The PDK used here is IHP SG13G2 with a modified .lib file: the timing, capacitance and power values were changed, while the .lef, .gds and wire RC files are unchanged. All results below are for the modified .lib, and differ from what the original PDK gives.

==> src/rtl/uart_pkg.sv <==
// Shared UART definitions: receiver state encoding, frame constants and baud divisor helper.
package uart_pkg;

  localparam int unsigned DATA_BITS = 8;

  typedef enum logic [2:0] {
    StIdle,
    StStart,
    StData,
    StParity,
    StStop
  } rx_state_e;

  // Integer baud divisor; truncation is intentional (434 at 50 MHz / 115200).
  function automatic int unsigned clks_per_bit(input int unsigned clk_freq,
                                               input int unsigned baud_rate);
    return clk_freq / baud_rate;
  endfunction

endpackage

==> src/rtl/sync_fifo.sv <==
// Synchronous first-word-fall-through FIFO with binary pointers carrying an extra wrap bit.
// A push into a full FIFO is accepted only when a pop happens in the same cycle.
module sync_fifo #(
  parameter int unsigned Width = 8,
  parameter int unsigned Aw    = 4
) (
  input  logic             clk_i,
  input  logic             rst_i,
  input  logic             push_i,
  input  logic [Width-1:0] wdata_i,
  input  logic             pop_i,
  output logic [Width-1:0] rdata_o,
  output logic             full_o,
  output logic             empty_o,
  output logic [Aw:0]      count_o,
  output logic             overflow_o
);

  localparam int unsigned Depth = 2 ** Aw;

  logic [Width-1:0] mem_q [Depth];
  logic [Aw:0]      wr_ptr_q, wr_ptr_d;
  logic [Aw:0]      rd_ptr_q, rd_ptr_d;
  logic             pop_ok, push_ok;

  // Status, handshake qualification and head-of-queue view.
  always_comb begin
    empty_o    = (wr_ptr_q == rd_ptr_q);
    full_o     = (wr_ptr_q[Aw] != rd_ptr_q[Aw]) && (wr_ptr_q[Aw-1:0] == rd_ptr_q[Aw-1:0]);
    pop_ok     = pop_i && !empty_o;
    push_ok    = push_i && (!full_o || pop_ok);
    overflow_o = push_i && !push_ok;
    count_o    = wr_ptr_q - rd_ptr_q;
    // Drive zero when empty so the output never shows stale storage.
    rdata_o    = empty_o ? '0 : mem_q[rd_ptr_q[Aw-1:0]];
    wr_ptr_d   = push_ok ? wr_ptr_q + 1'b1 : wr_ptr_q;
    rd_ptr_d   = pop_ok ? rd_ptr_q + 1'b1 : rd_ptr_q;
  end

  // Pointer registers.
  always_ff @(posedge clk_i) begin
    if (rst_i) begin
      wr_ptr_q <= '0;
      rd_ptr_q <= '0;
    end else begin
      wr_ptr_q <= wr_ptr_d;
      rd_ptr_q <= rd_ptr_d;
    end
  end

  // Storage write; a full-FIFO push with pop reuses the slot being read out this cycle.
  always_ff @(posedge clk_i) begin
    if (push_ok) begin
      mem_q[wr_ptr_q[Aw-1:0]] <= wdata_i;
    end
  end

endmodule

==> src/rtl/uart_rx_fifo.sv <==
// UART receiver (8N1, or 8E1 when UART_RX_PARITY_EN is defined) feeding a FWFT byte FIFO.
// The RX line is double-flopped, then a mid-bit sampling FSM deserialises frames and pushes
// good bytes; bad frames raise a one-cycle error pulse in the stop-sample cycle.
module uart_rx_fifo
  import uart_pkg::*;
#(
  parameter int unsigned CLK_FREQ  = 50000000,
  parameter int unsigned BAUD_RATE = 115200,
  parameter int unsigned FIFO_AW   = 4
) (
  input  logic               clk,
  input  logic               rst,
  input  logic               rx,
  output logic [7:0]         m_data,
  output logic               m_valid,
  input  logic               m_ready,
  output logic [FIFO_AW:0]   fifo_count,
  output logic               frame_err,
`ifdef UART_RX_PARITY_EN
  output logic               parity_err,
`endif
  output logic               overflow
);

  localparam int unsigned ClksPerBit = clks_per_bit(CLK_FREQ, BAUD_RATE);
  localparam int unsigned CntW       = $clog2(ClksPerBit + 1);
  localparam logic [CntW-1:0] CntBitEnd = CntW'(ClksPerBit - 1);
  localparam logic [CntW-1:0] CntHalf   = CntW'(ClksPerBit / 2 - 1);
  localparam logic [2:0]      LastBit   = 3'(DATA_BITS - 1);

  logic                 rx_meta_q, rx_s_q;
  rx_state_e            state_q, state_d;
  logic [CntW-1:0]      cnt_q, cnt_d;
  logic [2:0]           bit_idx_q, bit_idx_d;
  logic [DATA_BITS-1:0] shift_q, shift_d;
  logic                 push, fe_raw;
  logic                 fifo_full, fifo_empty;
`ifdef UART_RX_PARITY_EN
  logic                 par_bit_q, par_bit_d;
  logic                 pe_raw;
`endif

  // Two-flop synchroniser for the asynchronous line; resets to idle-high.
  always_ff @(posedge clk) begin
    if (rst) begin
      rx_meta_q <= 1'b1;
      rx_s_q    <= 1'b1;
    end else begin
      rx_meta_q <= rx;
      rx_s_q    <= rx_meta_q;
    end
  end

  // Frame FSM next-state: mid-bit sampling off the baud counter.
  always_comb begin
    state_d   = state_q;
    cnt_d     = cnt_q;
    bit_idx_d = bit_idx_q;
    shift_d   = shift_q;
    push      = 1'b0;
    fe_raw    = 1'b0;
`ifdef UART_RX_PARITY_EN
    par_bit_d = par_bit_q;
    pe_raw    = 1'b0;
`endif
    unique case (state_q)
      StIdle: begin
        if (!rx_s_q) begin
          state_d = StStart;
          cnt_d   = '0;
        end
      end
      StStart: begin
        if (cnt_q == CntHalf) begin
          cnt_d = '0;
          // A start bit that has gone high by mid-bit was a glitch.
          if (!rx_s_q) begin
            state_d   = StData;
            bit_idx_d = '0;
          end else begin
            state_d = StIdle;
          end
        end else begin
          cnt_d = cnt_q + CntW'(1);
        end
      end
      StData: begin
        if (cnt_q == CntBitEnd) begin
          cnt_d            = '0;
          shift_d[bit_idx_q] = rx_s_q;
          if (bit_idx_q == LastBit) begin
`ifdef UART_RX_PARITY_EN
            state_d = StParity;
`else
            state_d = StStop;
`endif
          end else begin
            bit_idx_d = bit_idx_q + 3'd1;
          end
        end else begin
          cnt_d = cnt_q + CntW'(1);
        end
      end
      StParity: begin
`ifdef UART_RX_PARITY_EN
        if (cnt_q == CntBitEnd) begin
          cnt_d     = '0;
          par_bit_d = rx_s_q;
          state_d   = StStop;
        end else begin
          cnt_d = cnt_q + CntW'(1);
        end
`else
        state_d = StIdle;
`endif
      end
      StStop: begin
        if (cnt_q == CntBitEnd) begin
          // Leave mid-stop-bit so the next start edge is caught early.
          state_d = StIdle;
          cnt_d   = '0;
          if (!rx_s_q) begin
            fe_raw = 1'b1;
`ifdef UART_RX_PARITY_EN
          end else if (par_bit_q != ^shift_q) begin
            pe_raw = 1'b1;
`endif
          end else begin
            push = 1'b1;
          end
        end else begin
          cnt_d = cnt_q + CntW'(1);
        end
      end
      default: state_d = StIdle;
    endcase
  end

  // Frame FSM state register.
  always_ff @(posedge clk) begin
    if (rst) begin
      state_q   <= StIdle;
      cnt_q     <= '0;
      bit_idx_q <= '0;
      shift_q   <= '0;
`ifdef UART_RX_PARITY_EN
      par_bit_q <= 1'b0;
`endif
    end else begin
      state_q   <= state_d;
      cnt_q     <= cnt_d;
      bit_idx_q <= bit_idx_d;
      shift_q   <= shift_d;
`ifdef UART_RX_PARITY_EN
      par_bit_q <= par_bit_d;
`endif
    end
  end

  // Error pulses are suppressed while reset is asserted.
  always_comb begin
    frame_err = fe_raw && !rst;
`ifdef UART_RX_PARITY_EN
    parity_err = pe_raw && !rst;
`endif
  end

  sync_fifo #(
    .Width (DATA_BITS),
    .Aw    (FIFO_AW)
  ) u_fifo (
    .clk_i      (clk),
    .rst_i      (rst),
    .push_i     (push && !rst),
    .wdata_i    (shift_q),
    .pop_i      (m_ready),
    .rdata_o    (m_data),
    .full_o     (fifo_full),
    .empty_o    (fifo_empty),
    .count_o    (fifo_count),
    .overflow_o (overflow)
  );

  assign m_valid = !fifo_empty;

  logic unused_full;
  assign unused_full = fifo_full;

endmodule

==> config.mk <==
export PLATFORM = ihp-sg13g2
export DESIGN_NAME = uart_rx_fifo
export DESIGN_NICKNAME = d
export VERILOG_FILES = /design/src/rtl/uart_pkg.sv /design/src/rtl/sync_fifo.sv /design/src/rtl/uart_rx_fifo.sv
export SDC_FILE = /design/constraint.sdc
export NUM_CORES = 1
export LEC_CHECK = 0
export BUFFER_PORTS_ARGS = -buffer_cell sg13g2_buf_1
export CORE_UTILIZATION = 33
export CTS_CLUSTER_DIAMETER = 60
export DETAILED_ROUTE_END_ITERATION = 12
export GPL_TIMING_DRIVEN = 1
export LIB_FILES = /design/modified/sg13g2_stdcell_typ_1p20V_25C.lib
export PLACE_DENSITY = 0.49
export SETUP_SLACK_MARGIN = 0.02
export SYNTH_ARGS = -nofsm -noshare
export SYNTH_HDL_FRONTEND = slang
export SYNTH_HIERARCHICAL = 1
export SYNTH_SLANG_ARGS = --single-unit
==> constraint.sdc <==
create_clock -name clk -period 2.2 [get_ports clk]
set_clock_uncertainty 0.15 [all_clocks]
set_input_delay 0.22 -clock clk [delete_from_list [all_inputs] [get_ports clk]]
set_output_delay 0.22 -clock clk [all_outputs]
set_load 0.01 [all_outputs]
==> ihp-sg13g2_excerpts/config.mk <==
# From ihp-sg13g2/config.mk (excerpt)
# The design's config.mk overrides what is set with ?=.
export DONT_USE_CELLS += \
sg13g2_lgcp_1 \
sg13g2_sighold \
sg13g2_slgcp_1 \
sg13g2_dfrbp_2
export IO_PLACER_V ?= Metal2
export IO_PLACER_H ?= Metal3
export CORE_MARGIN ?= 17.5
export PLACE_DENSITY ?= 0.65
export MIN_ROUTING_LAYER    ?= Metal2
export MAX_ROUTING_LAYER    ?= Metal5
==> ihp-sg13g2_excerpts/tech.lef <==
# From ihp-sg13g2/lef/sg13g2_tech.lef (excerpt)
LAYER Metal2
  TYPE ROUTING ;
  DIRECTION VERTICAL ;
  PITCH 0.48 ;
  WIDTH 0.20 ;
END Metal2
LAYER Metal3
  TYPE ROUTING ;
  DIRECTION HORIZONTAL ;
  PITCH 0.42 ;
  WIDTH 0.20 ;
END Metal3
LAYER Metal4
  TYPE ROUTING ;
  DIRECTION VERTICAL ;
  PITCH 0.48 ;
  WIDTH 0.20 ;
END Metal4
LAYER Metal5
  TYPE ROUTING ;
  DIRECTION HORIZONTAL ;
  PITCH 0.42 ;
  WIDTH 0.20 ;
END Metal5
# From ihp-sg13g2/lef/sg13g2_stdcell.lef (excerpt)
SITE CoreSite
  CLASS CORE ;
  SIZE 0.48 BY 3.78 ;
END CoreSite
==> ihp-sg13g2_excerpts/setRC.tcl <==
# From ihp-sg13g2/setRC.tcl (excerpt)
# Resistance in kohm and capacitance in pF, per um of wire. Final timing uses extracted values instead.
set_layer_rc -layer Metal2 -resistance 2.53519E-03 -capacitance 1.69121E-04
set_layer_rc -layer Metal3 -resistance 1.54329E-03 -capacitance 1.82832E-04
set_layer_rc -layer Metal4 -resistance 6.31424E-04 -capacitance 1.66454E-04
set_layer_rc -layer Metal5 -resistance 6.84051E-04 -capacitance 8.57431E-05
set_wire_rc -signal -resistance 2.07259E-03 -capacitance 1.73072E-04
set_wire_rc -clock -resistance 2.48603E-03 -capacitance 1.44812E-04
==> ihp-sg13g2_excerpts/modified/cells.lib <==
/* modified .lib: these are not the original PDK's values */
/* Excerpt of the modified library that the flow read. It holds, for a selection of cell families,
   the type with the most total area after synthesis of the first run. It also covers part of the
   worst setup path after synthesis of the first run. Some of that path's arcs have their delay
   table, with only the index points near the path's slews and loads. Of an arc's conditions, only
   those that set its delay on the path are kept. The other tables are samples, cut to their first
   index points. Everything else is left out. */
/* /design/modified/sg13g2_stdcell_typ_1p20V_25C.lib (modified) */
library (sg13g2_stdcell_typ_1p20V_25C) {
  delay_model : table_lookup;
  capacitive_load_unit (1,pf);
  leakage_power_unit : "1pW";
  time_unit : "1ns";
  voltage_unit : "1V";
  input_threshold_pct_fall : 50;
  input_threshold_pct_rise : 50;
  nom_voltage : 1.2;
  output_threshold_pct_fall : 50;
  output_threshold_pct_rise : 50;
  slew_lower_threshold_pct_fall : 20;
  slew_lower_threshold_pct_rise : 20;
  slew_upper_threshold_pct_fall : 80;
  slew_upper_threshold_pct_rise : 80;
  power_lut_template (POWER_7x7ds1) {
    variable_1 : input_transition_time;
    variable_2 : total_output_net_capacitance;
  }
  lu_table_template (TIMING_DELAY_7x7ds1) {
    variable_1 : input_net_transition;
    variable_2 : total_output_net_capacitance;
  }
  power_lut_template (passive_POWER_7x1ds1) {
    variable_1 : input_transition_time;
  }
  cell (sg13g2_a21oi_1) {
    area : 9.072;
    cell_leakage_power : 137.372;
    pin (Y) {
      direction : "output";
      function : "!((A1*A2)+B1)";
      timing () {
        related_pin : "A1";
        timing_sense : negative_unate;
        timing_type : combinational;
        cell_rise (TIMING_DELAY_7x7ds1) {
          index_1 ("0.0186, 0.0966, 0.174");
          index_2 ("0.001, 0.0234, 0.039");
          values ( \
            "0.0262697, 0.100074, 0.150492", \
            "0.0406828, 0.118251, 0.168907", \
            "0.0485725, 0.133533, 0.184834" \
          );
        }
      }
      internal_power () {
        related_pin : "B1";
        rise_power (POWER_7x7ds1) {
          index_1 ("0.0186, 0.0966");
          index_2 ("0.001, 0.0234");
          values ( \
            "0.00255754, 0.00306783", \
            "0.00248975, 0.00278401" \
          );
        }
      }
    }
    pin (A1) {
      direction : "input";
      capacitance : 0.00262211;
      rise_capacitance : 0.00259775;
      fall_capacitance : 0.00264647;
    }
    pin (A2) {
      direction : "input";
      capacitance : 0.00265306;
      rise_capacitance : 0.00269336;
      fall_capacitance : 0.00261275;
    }
    pin (B1) {
      direction : "input";
      capacitance : 0.00250411;
      rise_capacitance : 0.00256546;
      fall_capacitance : 0.00244278;
    }
  }
  cell (sg13g2_and2_1) {
    area : 9.072;
    cell_leakage_power : 145.867;
    pin (X) {
      direction : "output";
      function : "(A*B)";
      timing () {
        related_pin : "B";
        timing_sense : positive_unate;
        timing_type : combinational;
        cell_rise (TIMING_DELAY_7x7ds1) {
          index_1 ("0.0186, 0.0966, 0.174");
          index_2 ("0.001, 0.0234");
          values ( \
            "0.0581088, 0.11456", \
            "0.0834612, 0.140559", \
            "0.100745, 0.158826" \
          );
        }
      }
    }
    pin (A) {
      direction : "input";
      capacitance : 0.00322905;
      rise_capacitance : 0.00323135;
      fall_capacitance : 0.00322674;
    }
    pin (B) {
      direction : "input";
      capacitance : 0.00322087;
      rise_capacitance : 0.00328866;
      fall_capacitance : 0.00315308;
    }
  }
  cell (sg13g2_buf_1) {
    area : 7.2576;
    cell_leakage_power : 158.856;
    pin (X) {
      direction : "output";
      function : "A";
      timing () {
        related_pin : "A";
        timing_sense : positive_unate;
        timing_type : combinational;
        cell_rise (TIMING_DELAY_7x7ds1) {
          index_1 ("0.0186, 0.0966");
          index_2 ("0.001, 0.0234");
          values ( \
            "0.0328026, 0.0761079", \
            "0.054763, 0.0984905" \
          );
        }
      }
    }
    pin (A) {
      direction : "input";
      capacitance : 0.00201442;
      rise_capacitance : 0.00204053;
      fall_capacitance : 0.0019883;
    }
  }
  cell (sg13g2_dfrbpq_1) {
    area : 48.9888;
    cell_leakage_power : 949.56;
    pin (Q) {
      direction : "output";
      function : "IQ";
      timing () {
        related_pin : "CLK";
        timing_sense : non_unate;
        timing_type : rising_edge;
        cell_rise (TIMING_DELAY_7x7ds1) {
          index_1 ("0.0186, 0.0966");
          index_2 ("0.001, 0.0234");
          values ( \
            "0.14537, 0.206047", \
            "0.180311, 0.241523" \
          );
        }
      }
    }
    pin (CLK) {
      direction : "input";
      capacitance : 0.00254811;
      rise_capacitance : 0.0027318;
      fall_capacitance : 0.00233379;
      internal_power () {
        rise_power (passive_POWER_7x1ds1) {
          index_1 ("0.0186, 0.0966, 0.174");
          values ( \
            "0.0145818, 0.0140719, 0.0141067" \
          );
        }
      }
    }
    pin (D) {
      direction : "input";
      capacitance : 0.00130605;
      rise_capacitance : 0.00129677;
      fall_capacitance : 0.00131534;
    }
    pin (RESET_B) {
      direction : "input";
      capacitance : 0.00467973;
      rise_capacitance : 0.00468886;
      fall_capacitance : 0.00467211;
    }
    ff (IQ,IQN) {
      clear : "RESET_B'";
      clocked_on : "CLK";
      next_state : "D";
    }
  }
  cell (sg13g2_inv_1) {
    area : 5.4432;
    cell_leakage_power : 54.1828;
    pin (Y) {
      direction : "output";
      function : "!(A)";
      timing () {
        related_pin : "A";
        timing_sense : negative_unate;
        timing_type : combinational;
        cell_rise (TIMING_DELAY_7x7ds1) {
          index_1 ("0.0186, 0.0966, 0.174");
          index_2 ("0.001, 0.0234");
          values ( \
            "0.0193308, 0.0798031", \
            "0.0374434, 0.119736", \
            "0.0464917, 0.151368" \
          );
        }
      }
    }
    pin (A) {
      direction : "input";
      capacitance : 0.00367034;
      rise_capacitance : 0.00373658;
      fall_capacitance : 0.00360411;
    }
  }
  cell (sg13g2_mux2_1) {
    area : 18.144;
    cell_leakage_power : 224.168;
    pin (X) {
      direction : "output";
      function : "(!S*A0)+(S*A1)";
      timing () {
        related_pin : "S";
        timing_sense : negative_unate;
        timing_type : combinational;
        when : "(A0 * !A1)";
        cell_fall (TIMING_DELAY_7x7ds1) {
          index_1 ("0.174, 0.3294");
          index_2 ("0.001, 0.0234");
          values ( \
            "0.197131, 0.264336", \
            "0.228258, 0.295558" \
          );
        }
      }
      internal_power () {
        related_pin : "S";
        rise_power (POWER_7x7ds1) {
          index_1 ("0.0186, 0.0966, 0.174");
          index_2 ("0.001, 0.0234");
          values ( \
            "0.0120721, 0.0125783", \
            "0.0119506, 0.0124312", \
            "0.0119091, 0.0122955" \
          );
        }
      }
    }
    pin (A0) {
      direction : "input";
      capacitance : 0.00308641;
      rise_capacitance : 0.00313354;
      fall_capacitance : 0.00303927;
    }
    pin (A1) {
      direction : "input";
      capacitance : 0.00320192;
      rise_capacitance : 0.00324886;
      fall_capacitance : 0.00315498;
    }
    pin (S) {
      direction : "input";
      capacitance : 0.00560584;
      rise_capacitance : 0.00565721;
      fall_capacitance : 0.00555447;
    }
  }
  cell (sg13g2_nand2_2) {
    area : 10.8864;
    pin (Y) {
      direction : "output";
      function : "!(A*B)";
      timing () {
        related_pin : "B";
        timing_sense : negative_unate;
        timing_type : combinational;
        cell_fall (TIMING_DELAY_7x7ds1) {
          index_1 ("0.0186, 0.0966");
          index_2 ("0.001, 0.0468, 0.078");
          values ( \
            "0.0234779, 0.0932295, 0.139774", \
            "0.0401488, 0.119107, 0.166153" \
          );
        }
      }
    }
    pin (A) {
      direction : "input";
      capacitance : 0.00615078;
      rise_capacitance : 0.00625264;
      fall_capacitance : 0.00604893;
    }
    pin (B) {
      direction : "input";
      capacitance : 0.00628444;
      rise_capacitance : 0.00654754;
      fall_capacitance : 0.00602135;
    }
  }
  cell (sg13g2_nand4_1) {
    area : 10.8864;
    cell_leakage_power : 114.465;
    pin (Y) {
      direction : "output";
      function : "!(A*B*C*D)";
    }
    pin (A) {
      direction : "input";
      capacitance : 0.00315813;
      rise_capacitance : 0.00319272;
      fall_capacitance : 0.00312354;
    }
    pin (B) {
      direction : "input";
      capacitance : 0.00331137;
      rise_capacitance : 0.00341768;
      fall_capacitance : 0.00320506;
    }
    pin (C) {
      direction : "input";
      capacitance : 0.00333198;
      rise_capacitance : 0.00345226;
      fall_capacitance : 0.00321169;
    }
    pin (D) {
      direction : "input";
      capacitance : 0.00329927;
      rise_capacitance : 0.0034334;
      fall_capacitance : 0.00316516;
    }
  }
  cell (sg13g2_nor2b_1) {
    area : 9.072;
    cell_leakage_power : 248.793;
    pin (Y) {
      direction : "output";
      function : "!(A+!B_N)";
    }
    pin (A) {
      direction : "input";
      capacitance : 0.00368358;
      rise_capacitance : 0.0037767;
      fall_capacitance : 0.00359047;
    }
    pin (B_N) {
      direction : "input";
      capacitance : 0.00285507;
      rise_capacitance : 0.00289312;
      fall_capacitance : 0.00281703;
    }
  }
  cell (sg13g2_nor3_2) {
    area : 16.3296;
    pin (Y) {
      direction : "output";
      function : "!(A+B+C)";
      timing () {
        related_pin : "C";
        timing_sense : negative_unate;
        timing_type : combinational;
        cell_rise (TIMING_DELAY_7x7ds1) {
          index_1 ("0.0186, 0.0966");
          index_2 ("0.001, 0.0468, 0.078");
          values ( \
            "0.0333345, 0.182539, 0.281346", \
            "0.0500597, 0.203644, 0.302968" \
          );
        }
      }
    }
    pin (A) {
      direction : "input";
      capacitance : 0.00725721;
      rise_capacitance : 0.00717433;
      fall_capacitance : 0.00734009;
    }
    pin (B) {
      direction : "input";
      capacitance : 0.00724727;
      rise_capacitance : 0.00724519;
      fall_capacitance : 0.00724933;
    }
    pin (C) {
      direction : "input";
      capacitance : 0.00702053;
      rise_capacitance : 0.00723637;
      fall_capacitance : 0.00680468;
    }
  }
  cell (sg13g2_o21ai_1) {
    area : 9.072;
    cell_leakage_power : 120.308;
    pin (Y) {
      direction : "output";
      function : "!((A1+A2)*B1)";
      timing () {
        related_pin : "A1";
        timing_sense : negative_unate;
        timing_type : combinational;
        cell_rise (TIMING_DELAY_7x7ds1) {
          index_1 ("0.0186, 0.0966");
          index_2 ("0.001, 0.0234");
          values ( \
            "0.046789, 0.156539", \
            "0.0667438, 0.179222" \
          );
        }
      }
    }
    pin (A1) {
      direction : "input";
      capacitance : 0.00350641;
      rise_capacitance : 0.00360275;
      fall_capacitance : 0.00341008;
    }
    pin (A2) {
      direction : "input";
      capacitance : 0.00347422;
      rise_capacitance : 0.00366864;
      fall_capacitance : 0.00327981;
    }
    pin (B1) {
      direction : "input";
      capacitance : 0.00333802;
      rise_capacitance : 0.0034316;
      fall_capacitance : 0.00324443;
    }
  }
  cell (sg13g2_or3_1) {
    area : 12.7008;
    cell_leakage_power : 173.131;
    pin (X) {
      direction : "output";
      function : "(A+B+C)";
      timing () {
        related_pin : "A";
        timing_sense : positive_unate;
        timing_type : combinational;
        cell_rise (TIMING_DELAY_7x7ds1) {
          index_1 ("0.0186, 0.0966");
          index_2 ("0.001, 0.0234, 0.039");
          values ( \
            "0.0393794, 0.0806402, 0.107303", \
            "0.0643196, 0.105821, 0.13246" \
          );
        }
      }
    }
    pin (A) {
      direction : "input";
      capacitance : 0.00308713;
      rise_capacitance : 0.00309972;
      fall_capacitance : 0.00307456;
    }
    pin (B) {
      direction : "input";
      capacitance : 0.00300788;
      rise_capacitance : 0.00305161;
      fall_capacitance : 0.00296415;
    }
    pin (C) {
      direction : "input";
      capacitance : 0.00285967;
      rise_capacitance : 0.00297427;
      fall_capacitance : 0.00274507;
    }
  }
  cell (sg13g2_tiehi) {
    area : 7.2576;
    cell_leakage_power : 99.293;
    pin (L_HI) {
      direction : "output";
      function : "1";
    }
  }
  cell (sg13g2_xor2_1) {
    area : 14.5152;
    cell_leakage_power : 205.147;
    pin (X) {
      direction : "output";
      function : "(A^B)";
      timing () {
        related_pin : "A";
        timing_sense : non_unate;
        timing_type : combinational;
        cell_rise (TIMING_DELAY_7x7ds1) {
          index_1 ("0.0186, 0.0966");
          index_2 ("0.001, 0.0234, 0.039");
          values ( \
            "0.0364102, 0.118214, 0.17424", \
            "0.0541506, 0.138736, 0.194945" \
          );
        }
      }
    }
    pin (A) {
      direction : "input";
      capacitance : 0.00499838;
      rise_capacitance : 0.00505788;
      fall_capacitance : 0.00493889;
    }
    pin (B) {
      direction : "input";
      capacitance : 0.00446798;
      rise_capacitance : 0.00453859;
      fall_capacitance : 0.00439737;
    }
  }
}
(results with the modified .lib)
### Use of the excerpt's cells after synthesis of the first run

Cells by type:

| library cell | count | total area (µm²) |
|---|---|---|
| dfrbpq_1 | 167 | 8181.1 |
| mux2_1 | 137 | 2485.7 |
| a21oi_1 | 28 | 254.0 |
| buf_1 | 34 | 246.8 |
| nand4_1 | 18 | 196.0 |
| nor2b_1 | 18 | 163.3 |
| xor2_1 | 11 | 159.7 |
| and2_1 | 13 | 117.9 |
| o21ai_1 | 11 | 99.8 |
| or3_1 | 6 | 76.2 |
| inv_1 | 12 | 65.3 |
| nor3_2 | 3 | 49.0 |
| nand2_2 | 2 | 21.8 |
| tiehi | 2 | 14.5 |
| other types (24) | 189 | 2989.5 |
| total | 651 | 15120.6 |

### Slew, load and delay along the worst setup path after synthesis of the first run

Ideal clock, no wire load.

| start of the path | value |
|---|---|
| path kind | register -> register |
| launch clock arrival | 0.0000 ns |

Arcs:

| library cell | pins | edge in and out | input slew (ns) | load capacitance (pF) | cell delay (ns) | output arrival (ns) |
|---|---|---|---|---|---|---|
| dfrbpq_1 | CLK->Q | rise->rise | 0.0000 | 0.0215 | 0.1924 | 0.1924 |
| nand2_2 | B->Y | rise->fall | 0.0890 | 0.0071 | 0.0489 | 0.2413 |
| nor4_2 | C->Y | fall->rise | 0.0299 | 0.0169 | 0.1374 | 0.3787 |
| nand2_1 | B->Y | rise->fall | 0.1460 | 0.0121 | 0.0885 | 0.4672 |
| nor4_1 | C->Y | fall->rise | 0.0645 | 0.0062 | 0.1251 | 0.5922 |
| and2_1 | B->X | rise->rise | 0.1204 | 0.0020 | 0.0914 | 0.6837 |
| buf_1 | A->X | rise->rise | 0.0207 | 0.0146 | 0.0596 | 0.7433 |
| nor2b_1 | B_N->Y | rise->rise | 0.0453 | 0.0097 | 0.0967 | 0.8400 |
| nand2_1 | A->Y | rise->fall | 0.0703 | 0.0136 | 0.0736 | 0.9136 |
| nor3_2 | C->Y | fall->rise | 0.0658 | 0.0453 | 0.1902 | 1.1038 |
| mux2_1 | S->X | rise->fall | 0.2251 | 0.0013 | 0.2083 | 1.3121 |

| at the end point | value |
|---|---|
| data arrival time | 1.3121 ns |
| required time | 1.9364 ns |
| setup slack | 0.6243 ns |

(results with the modified .lib)
==> results of run 1 <==
## metal layers
layer   global-route usage [%]  share of wire, %
Metal4                       0              0.67
Metal2                    14.2                55
Metal5                       0                 0
Metal3                    9.39                44
## power breakdown
part           internal, uW  switching, uW
Sequential             5450           4.60
Clock                  3490            941
Combinational          15.6           52.1
Total                  8950            997
## layout make-up
type	count	area share, %
Tie cell	167	6.83
Timing Repair Buffer	75	3.19
Multi-Input combinational cell	405	34.6
Clock buffer	56	8.83
Inverter	13	0.470
Sequential cell	167	46.1
## worst max path at each step
stage	start	to	slack (ns)	depth (start not counted)
floorplan	cnt_q[5]$_SDFFE_PP0P_	u_fifo/mem_q[4][0]$_DFFE_PP_	0.62	10
global placement	cnt_q[5]$_SDFFE_PP0P_	u_fifo/mem_q[1][0]$_DFFE_PP_	0.39	8
detailed placement	cnt_q[5]$_SDFFE_PP0P_	u_fifo/mem_q[4][2]$_DFFE_PP_	0.36	9
CTS	cnt_q[5]$_SDFFE_PP0P_	u_fifo/mem_q[1][2]$_DFFE_PP_	0.35	8
global route	cnt_q[5]$_SDFFE_PP0P_	u_fifo/mem_q[1][1]$_DFFE_PP_	0.19	8
finish	cnt_q[5]$_SDFFE_PP0P_	u_fifo/mem_q[1][2]$_DFFE_PP_	0.36	8
## sequential cells by signal, indices dropped and copies added, names as in the netlist, named ones only
name,flops
u_fifo/rd_ptr_q,5
u_fifo/wr_ptr_q,5
rx_meta_q,1
rx_s_q,1
bit_idx_q,3
u_fifo/mem_q,128
state_q,3
shift_q,8
cnt_q,9
## worst max-delay path, cell delays in order (launching register included)
cell and delay (ns):
dfrbpq_1 0.21, nand2_2 0.06, nor4_2 0.17, nand2_1 0.11, nor4_1 0.15, and2_1 0.18, nor2b_1 0.13, and4_1 0.34
mux2_1 0.23
## metrics by stage
step / worst slack (ns) / power (uW) / cell area [um2] / utilization, %
floorplan: 0.624 / 5540 / 16300 / -
CTS: 0.351 / 9990 / 17800 / 39.3
finish: 0.360 / 9950 / 17800 / 39.3
global route: 0.194 / 10200 / 17800 / 39.3
global placement: 0.393 / 5540 / 16200 / 35.8
detailed placement: 0.361 / 5540 / 16200 / 35.8
==> out/results.ini, run 1 <==
[status]
status = finished, violations left
violated_checks = fanout limit

[clock_network]
postCtsResizedCells = 0
clock_sink_count = 167
post_cts_hold_buffer_count = 1
worst_setup_hold_path_clk_slew_ns = 0.02
clock_tree_from_tritoncts = done
h_tree_levels = 5
buffer_type_at_the_clock_tree_root = buf_8
cts.repair_timing.setup_buffer_count = 0
cts_max_path_buffers = 3
clk-insertion-delay-late_ns = 0.23
tritoncts.num_buffers = 49

[sta]
finalCriticalPeriod_ns = 1.84
tightest_slew_ns = 0.306
layout_worst_path_cycle_share_pct = 83.6
slew-limit-headroom_pct = 87.8
final_max_tran_viols = 0
setup_tns_ns = 0
finalHoldWorstSlack_ns = 0.0199
timing_hold_violations_final = 0
fmaxAchievable_ghz = 0.543
grt_setup_unrepaired = no
fanout_violations = 1
finalSetupViolations = 0

[floorplanning]
tapCellCount = 0
floorplan.die_area_um2 = 62000
width_of_the_die_um = 249
chip_height_um = 249
std_cell_rows = 56
core-area_um2 = 45200
initial_core_util_pct = 33.4
design.portCount = 20

[layout]
post_route_cells_drive_above_1_share_pct = 8.27
syn_to_final_growth_pct = 17.5
multi_input_gate_area_in_the_final_layout_um2 = 6150
most-common-layout-cells = dfrbpq_1, tiehi, mux2_1
sequential_cell_area_um2 = 8180
layout.filler_cells = 2744
layout.nets = 882
number_of_cells_in_the_finished_layout_apart_from_fillers = 883
antennaDiodeCount = 0

[grt]
grt_max_degree = 17
grt_pass1_wl_um = 41000
grt.overflow.total = 0
grt_usage_pct = 5.77
grt_pass1_vias = 5764
number_of_antenna_violations_at_the_first_check_in_global_routing = 0

[setup_path]
timing.reg2reg.setup_slack_ns = 0.36
worstPathArrival_ns = 1.79
worst_setup_path_start_kind = flop
regToRegStartpoint = cnt_q[5]$_SDFFE_PP0P_
ff2ff_path_depth = 8
critPathCaptureType = flop
required_ns = 2.15
capturing_point_of_the_worst_reg2reg_path = u_fifo/mem_q[1][2]$_DFFE_PP_
critical_path.max_fanout = 8
worst-setup-path-type = reg -> reg

[worst_hold_path]
min_delay_path_depth = 2
whs_endpoint = cnt_q[1]$_SDFFE_PP0P_
min-delay-path-class = in -> reg
hold_path_startpoint = rst

[route]
routedWlPerCell_um = 29.7
total_via_count_after_detailed_routing = 5266
drcViolationCount = 0
route.metal3.wl_um = 11600
post_drt_via_cell_ratio = 5.96
drt_first_pass_iters = 4
drt_first_iter_violations = 230
routed_wirelength_um = 26200
detail-route-antenna-nets = 0
route.metal4.wl_um = 176
metal2Wirelength_um = 14500

[placement]
placed_cells = 826
io_buffer_count = 19
detailedPlacementHpwl_um = 19500
place_congestion = 0.444

[synthesis]
syn-instance-count = 650
avgSynthCellArea_um2 = 23.2
post_synth_instance_area_um2 = 15100
warnings_from_yosys = 4

[power_and_ir_drop]
irDropWorstVdd_mv = 6.47
powerDensity_nw_per_um2 = 561
leakage_uw = 3.05

[run]
maxCapViolations = 0

No activity file was read; power rests on OpenSTA's default activity.
==> run 2: changes to the inputs <==
clock period = 1.9 ns   (was 2.2 ns; I/O delays follow)
(results with the modified .lib)
==> run 2 against run 1 <==
  * The run still ends with fanout limit unresolved
  * Clock power increased by 16%
  * Register-to-register slack worse by 0.19 ns
  * Worst setup slack worse by 0.19 ns
  * Critical path type unchanged
  * Largest power group unchanged
==> out/results.ini, run 2 (synthesis results as in run 1) <==
[placement]
postPlaceCellArea_um2 = 16200
detailedPlacementHpwl_um = 19100
io_buffer_count = 19
place_congestion = 0.444

[floorplanning]
chip_height_um = 249
floorplan.die_area_um2 = 62000
initial_core_util_pct = 33.4
width_of_the_die_um = 249
std_cell_rows = 56
design.portCount = 20
tapCellCount = 0
core-area_um2 = 45200

[setup_path]
worstPathArrival_ns = 1.69
capturing_point_of_the_worst_reg2reg_path = u_fifo/mem_q[0][4]$_DFFE_PP_
crit_family = simple AND/OR/NAND/NOR gates
cp.buffers_inverters = 2
critPathCaptureType = flop
worst_setup_path_start_kind = flop
critical_path.max_fanout = 8
cp_slowest_stage_delay_ns = 0.22
timing.reg2reg.setup_slack_ns = 0.17
cpMaxStageDelayCell = mux2_1
cpMostUsedCell = buf_1
required_ns = 1.86
ff2ff_path_depth = 9
regToRegStartpoint = cnt_q[2]$_SDFFE_PP0P_
worst-setup-path-type = reg -> reg
critical_path.cell_chain = nor2_1 -> and2_2 -> nand2_1 -> nor4_1 -> and2_1 -> buf_1 -> and4_1 -> buf_1 -> mux2_1

[route]
drt_first_pass_iters = 4
routedWlPerCell_um = 29.2
detail-route-antenna-nets = 0
routed_wirelength_um = 25900
post_drt_via_cell_ratio = 6.04
drt_first_iter_violations = 225
drcViolationCount = 0
total_via_count_after_detailed_routing = 5363

[clock_network]
worst_setup_hold_path_clk_slew_ns = 0.02
cts_max_path_buffers = 3
clock_sink_count = 167
clk-insertion-delay-late_ns = 0.22
cts.repair_timing.setup_buffer_count = 0
h_tree_levels = 5
postCtsResizedCells = 0
tritoncts.num_buffers = 49
buffer_type_at_the_clock_tree_root = buf_8
post_cts_hold_buffer_count = 2
clock_tree_from_tritoncts = done

[sta]
finalCriticalPeriod_ns = 1.73
slew-limit-headroom_pct = 84.2
setup_tns_ns = 0
finalSetupViolations = 0
timing_hold_violations_final = 0
fmaxAchievable_ghz = 0.576
tightest_slew_ns = 0.395
finalHoldWorstSlack_ns = 0.0532
fanout_violations = 1
layout_worst_path_cycle_share_pct = 91.3
grt_setup_unrepaired = no
final_max_tran_viols = 0

[grt]
grt_usage_pct = 5.68
grt_pass1_vias = 5851
grt_max_degree = 17
grt_pass1_wl_um = 40200
number_of_antenna_violations_at_the_first_check_in_global_routing = 0
grt.overflow.total = 0

[power_and_ir_drop]
leakage_uw = 3.04
powerDensity_nw_per_um2 = 646
irDropWorstVdd_mv = 6.52

[layout]
finish.instance_area_um2 = 17800
syn_to_final_growth_pct = 17.9
layout.nets = 887
most-common-layout-cells = dfrbpq_1, tiehi, mux2_1
largest_register_ffs = 128
post_route_cells_drive_above_1_share_pct = 9.12
antennaDiodeCount = 0

[run]
maxCapViolations = 0

[status]
status = finished, violations left
violated_checks = fanout limit

[worst_hold_path]
whs_endpoint = u_fifo/rd_ptr_q[1]$_SDFFE_PP0P_
hold_path_startpoint = m_ready
min-delay-path-class = in -> reg
min_delay_path_depth = 4

run 2: cell types whose count changed in the layout (fill, tap and decap cells not counted):
cell           before  now
buf_4               1    0
buf_8              33   34
buf_1              70   66
buf_2              10   18
dlygate4sd3_1       1    2
run 2: worst max-delay path by stage:
stage	startpoint	to	slack, ns	cells past startpoint
2_1_floorplan	cnt_q[5]$_SDFFE_PP0P_	u_fifo/mem_q[4][0]$_DFFE_PP_	0.32	10
3_3_place_gp	cnt_q[2]$_SDFFE_PP0P_	u_fifo/mem_q[0][3]$_DFFE_PP_	0.21	9
3_5_place_dp	cnt_q[2]$_SDFFE_PP0P_	u_fifo/mem_q[9][6]$_DFFE_PP_	0.19	8
4_1_cts	cnt_q[2]$_SDFFE_PP0P_	u_fifo/mem_q[9][6]$_DFFE_PP_	0.16	8
5_1_grt	cnt_q[2]$_SDFFE_PP0P_	u_fifo/mem_q[9][2]$_DFFE_PP_	0.04	8
6_report	cnt_q[2]$_SDFFE_PP0P_	u_fifo/mem_q[0][4]$_DFFE_PP_	0.17	9
run 2: where the power goes:
part	total, uW	switching, uW	internal [uW]
Combinational	80.3	60.4	19.8
Clock	5130	1080	4040
Sequential	6310	5.36	6310
run 2: per-layer routing:
layer	vias up	global-route usage, %	wire, um
Metal5	-	0	0
Metal4	0	0	341
Metal3	69	9.24	11600
Metal2	2464	14.0	14000
Metal1	2830	-	-
run 2: final cells by class:
cell class              instances  area [um2]
clock buffers                  56        1570
fillers                      2726       27400
inverters                      13        83.5
multi-input cells             405        6150
flip-flops and latches        167        8180
tie cells                     167        1210
repair buffers                 80         635
run 2: worst min-delay path, stage by stage:
cell	delay (ns)
buf_1	0.07
nand2_1	0.05
or3_1	0.04
a21oi_1	0.04
run 2: metrics by stage:
stage / instances / setup slack [ns] / power [uW] / util, %
2_1_floorplan: 815 / 0.324 / 6410 / -
3_3_place_gp: 830 / 0.214 / 6420 / 35.9
3_5_place_dp: 830 / 0.185 / 6420 / 35.9
4_1_cts: 888 / 0.164 / 11600 / 39.4
5_1_grt: 888 / 0.0365 / 11800 / 39.4
6_report: 888 / 0.165 / 11500 / 39.4
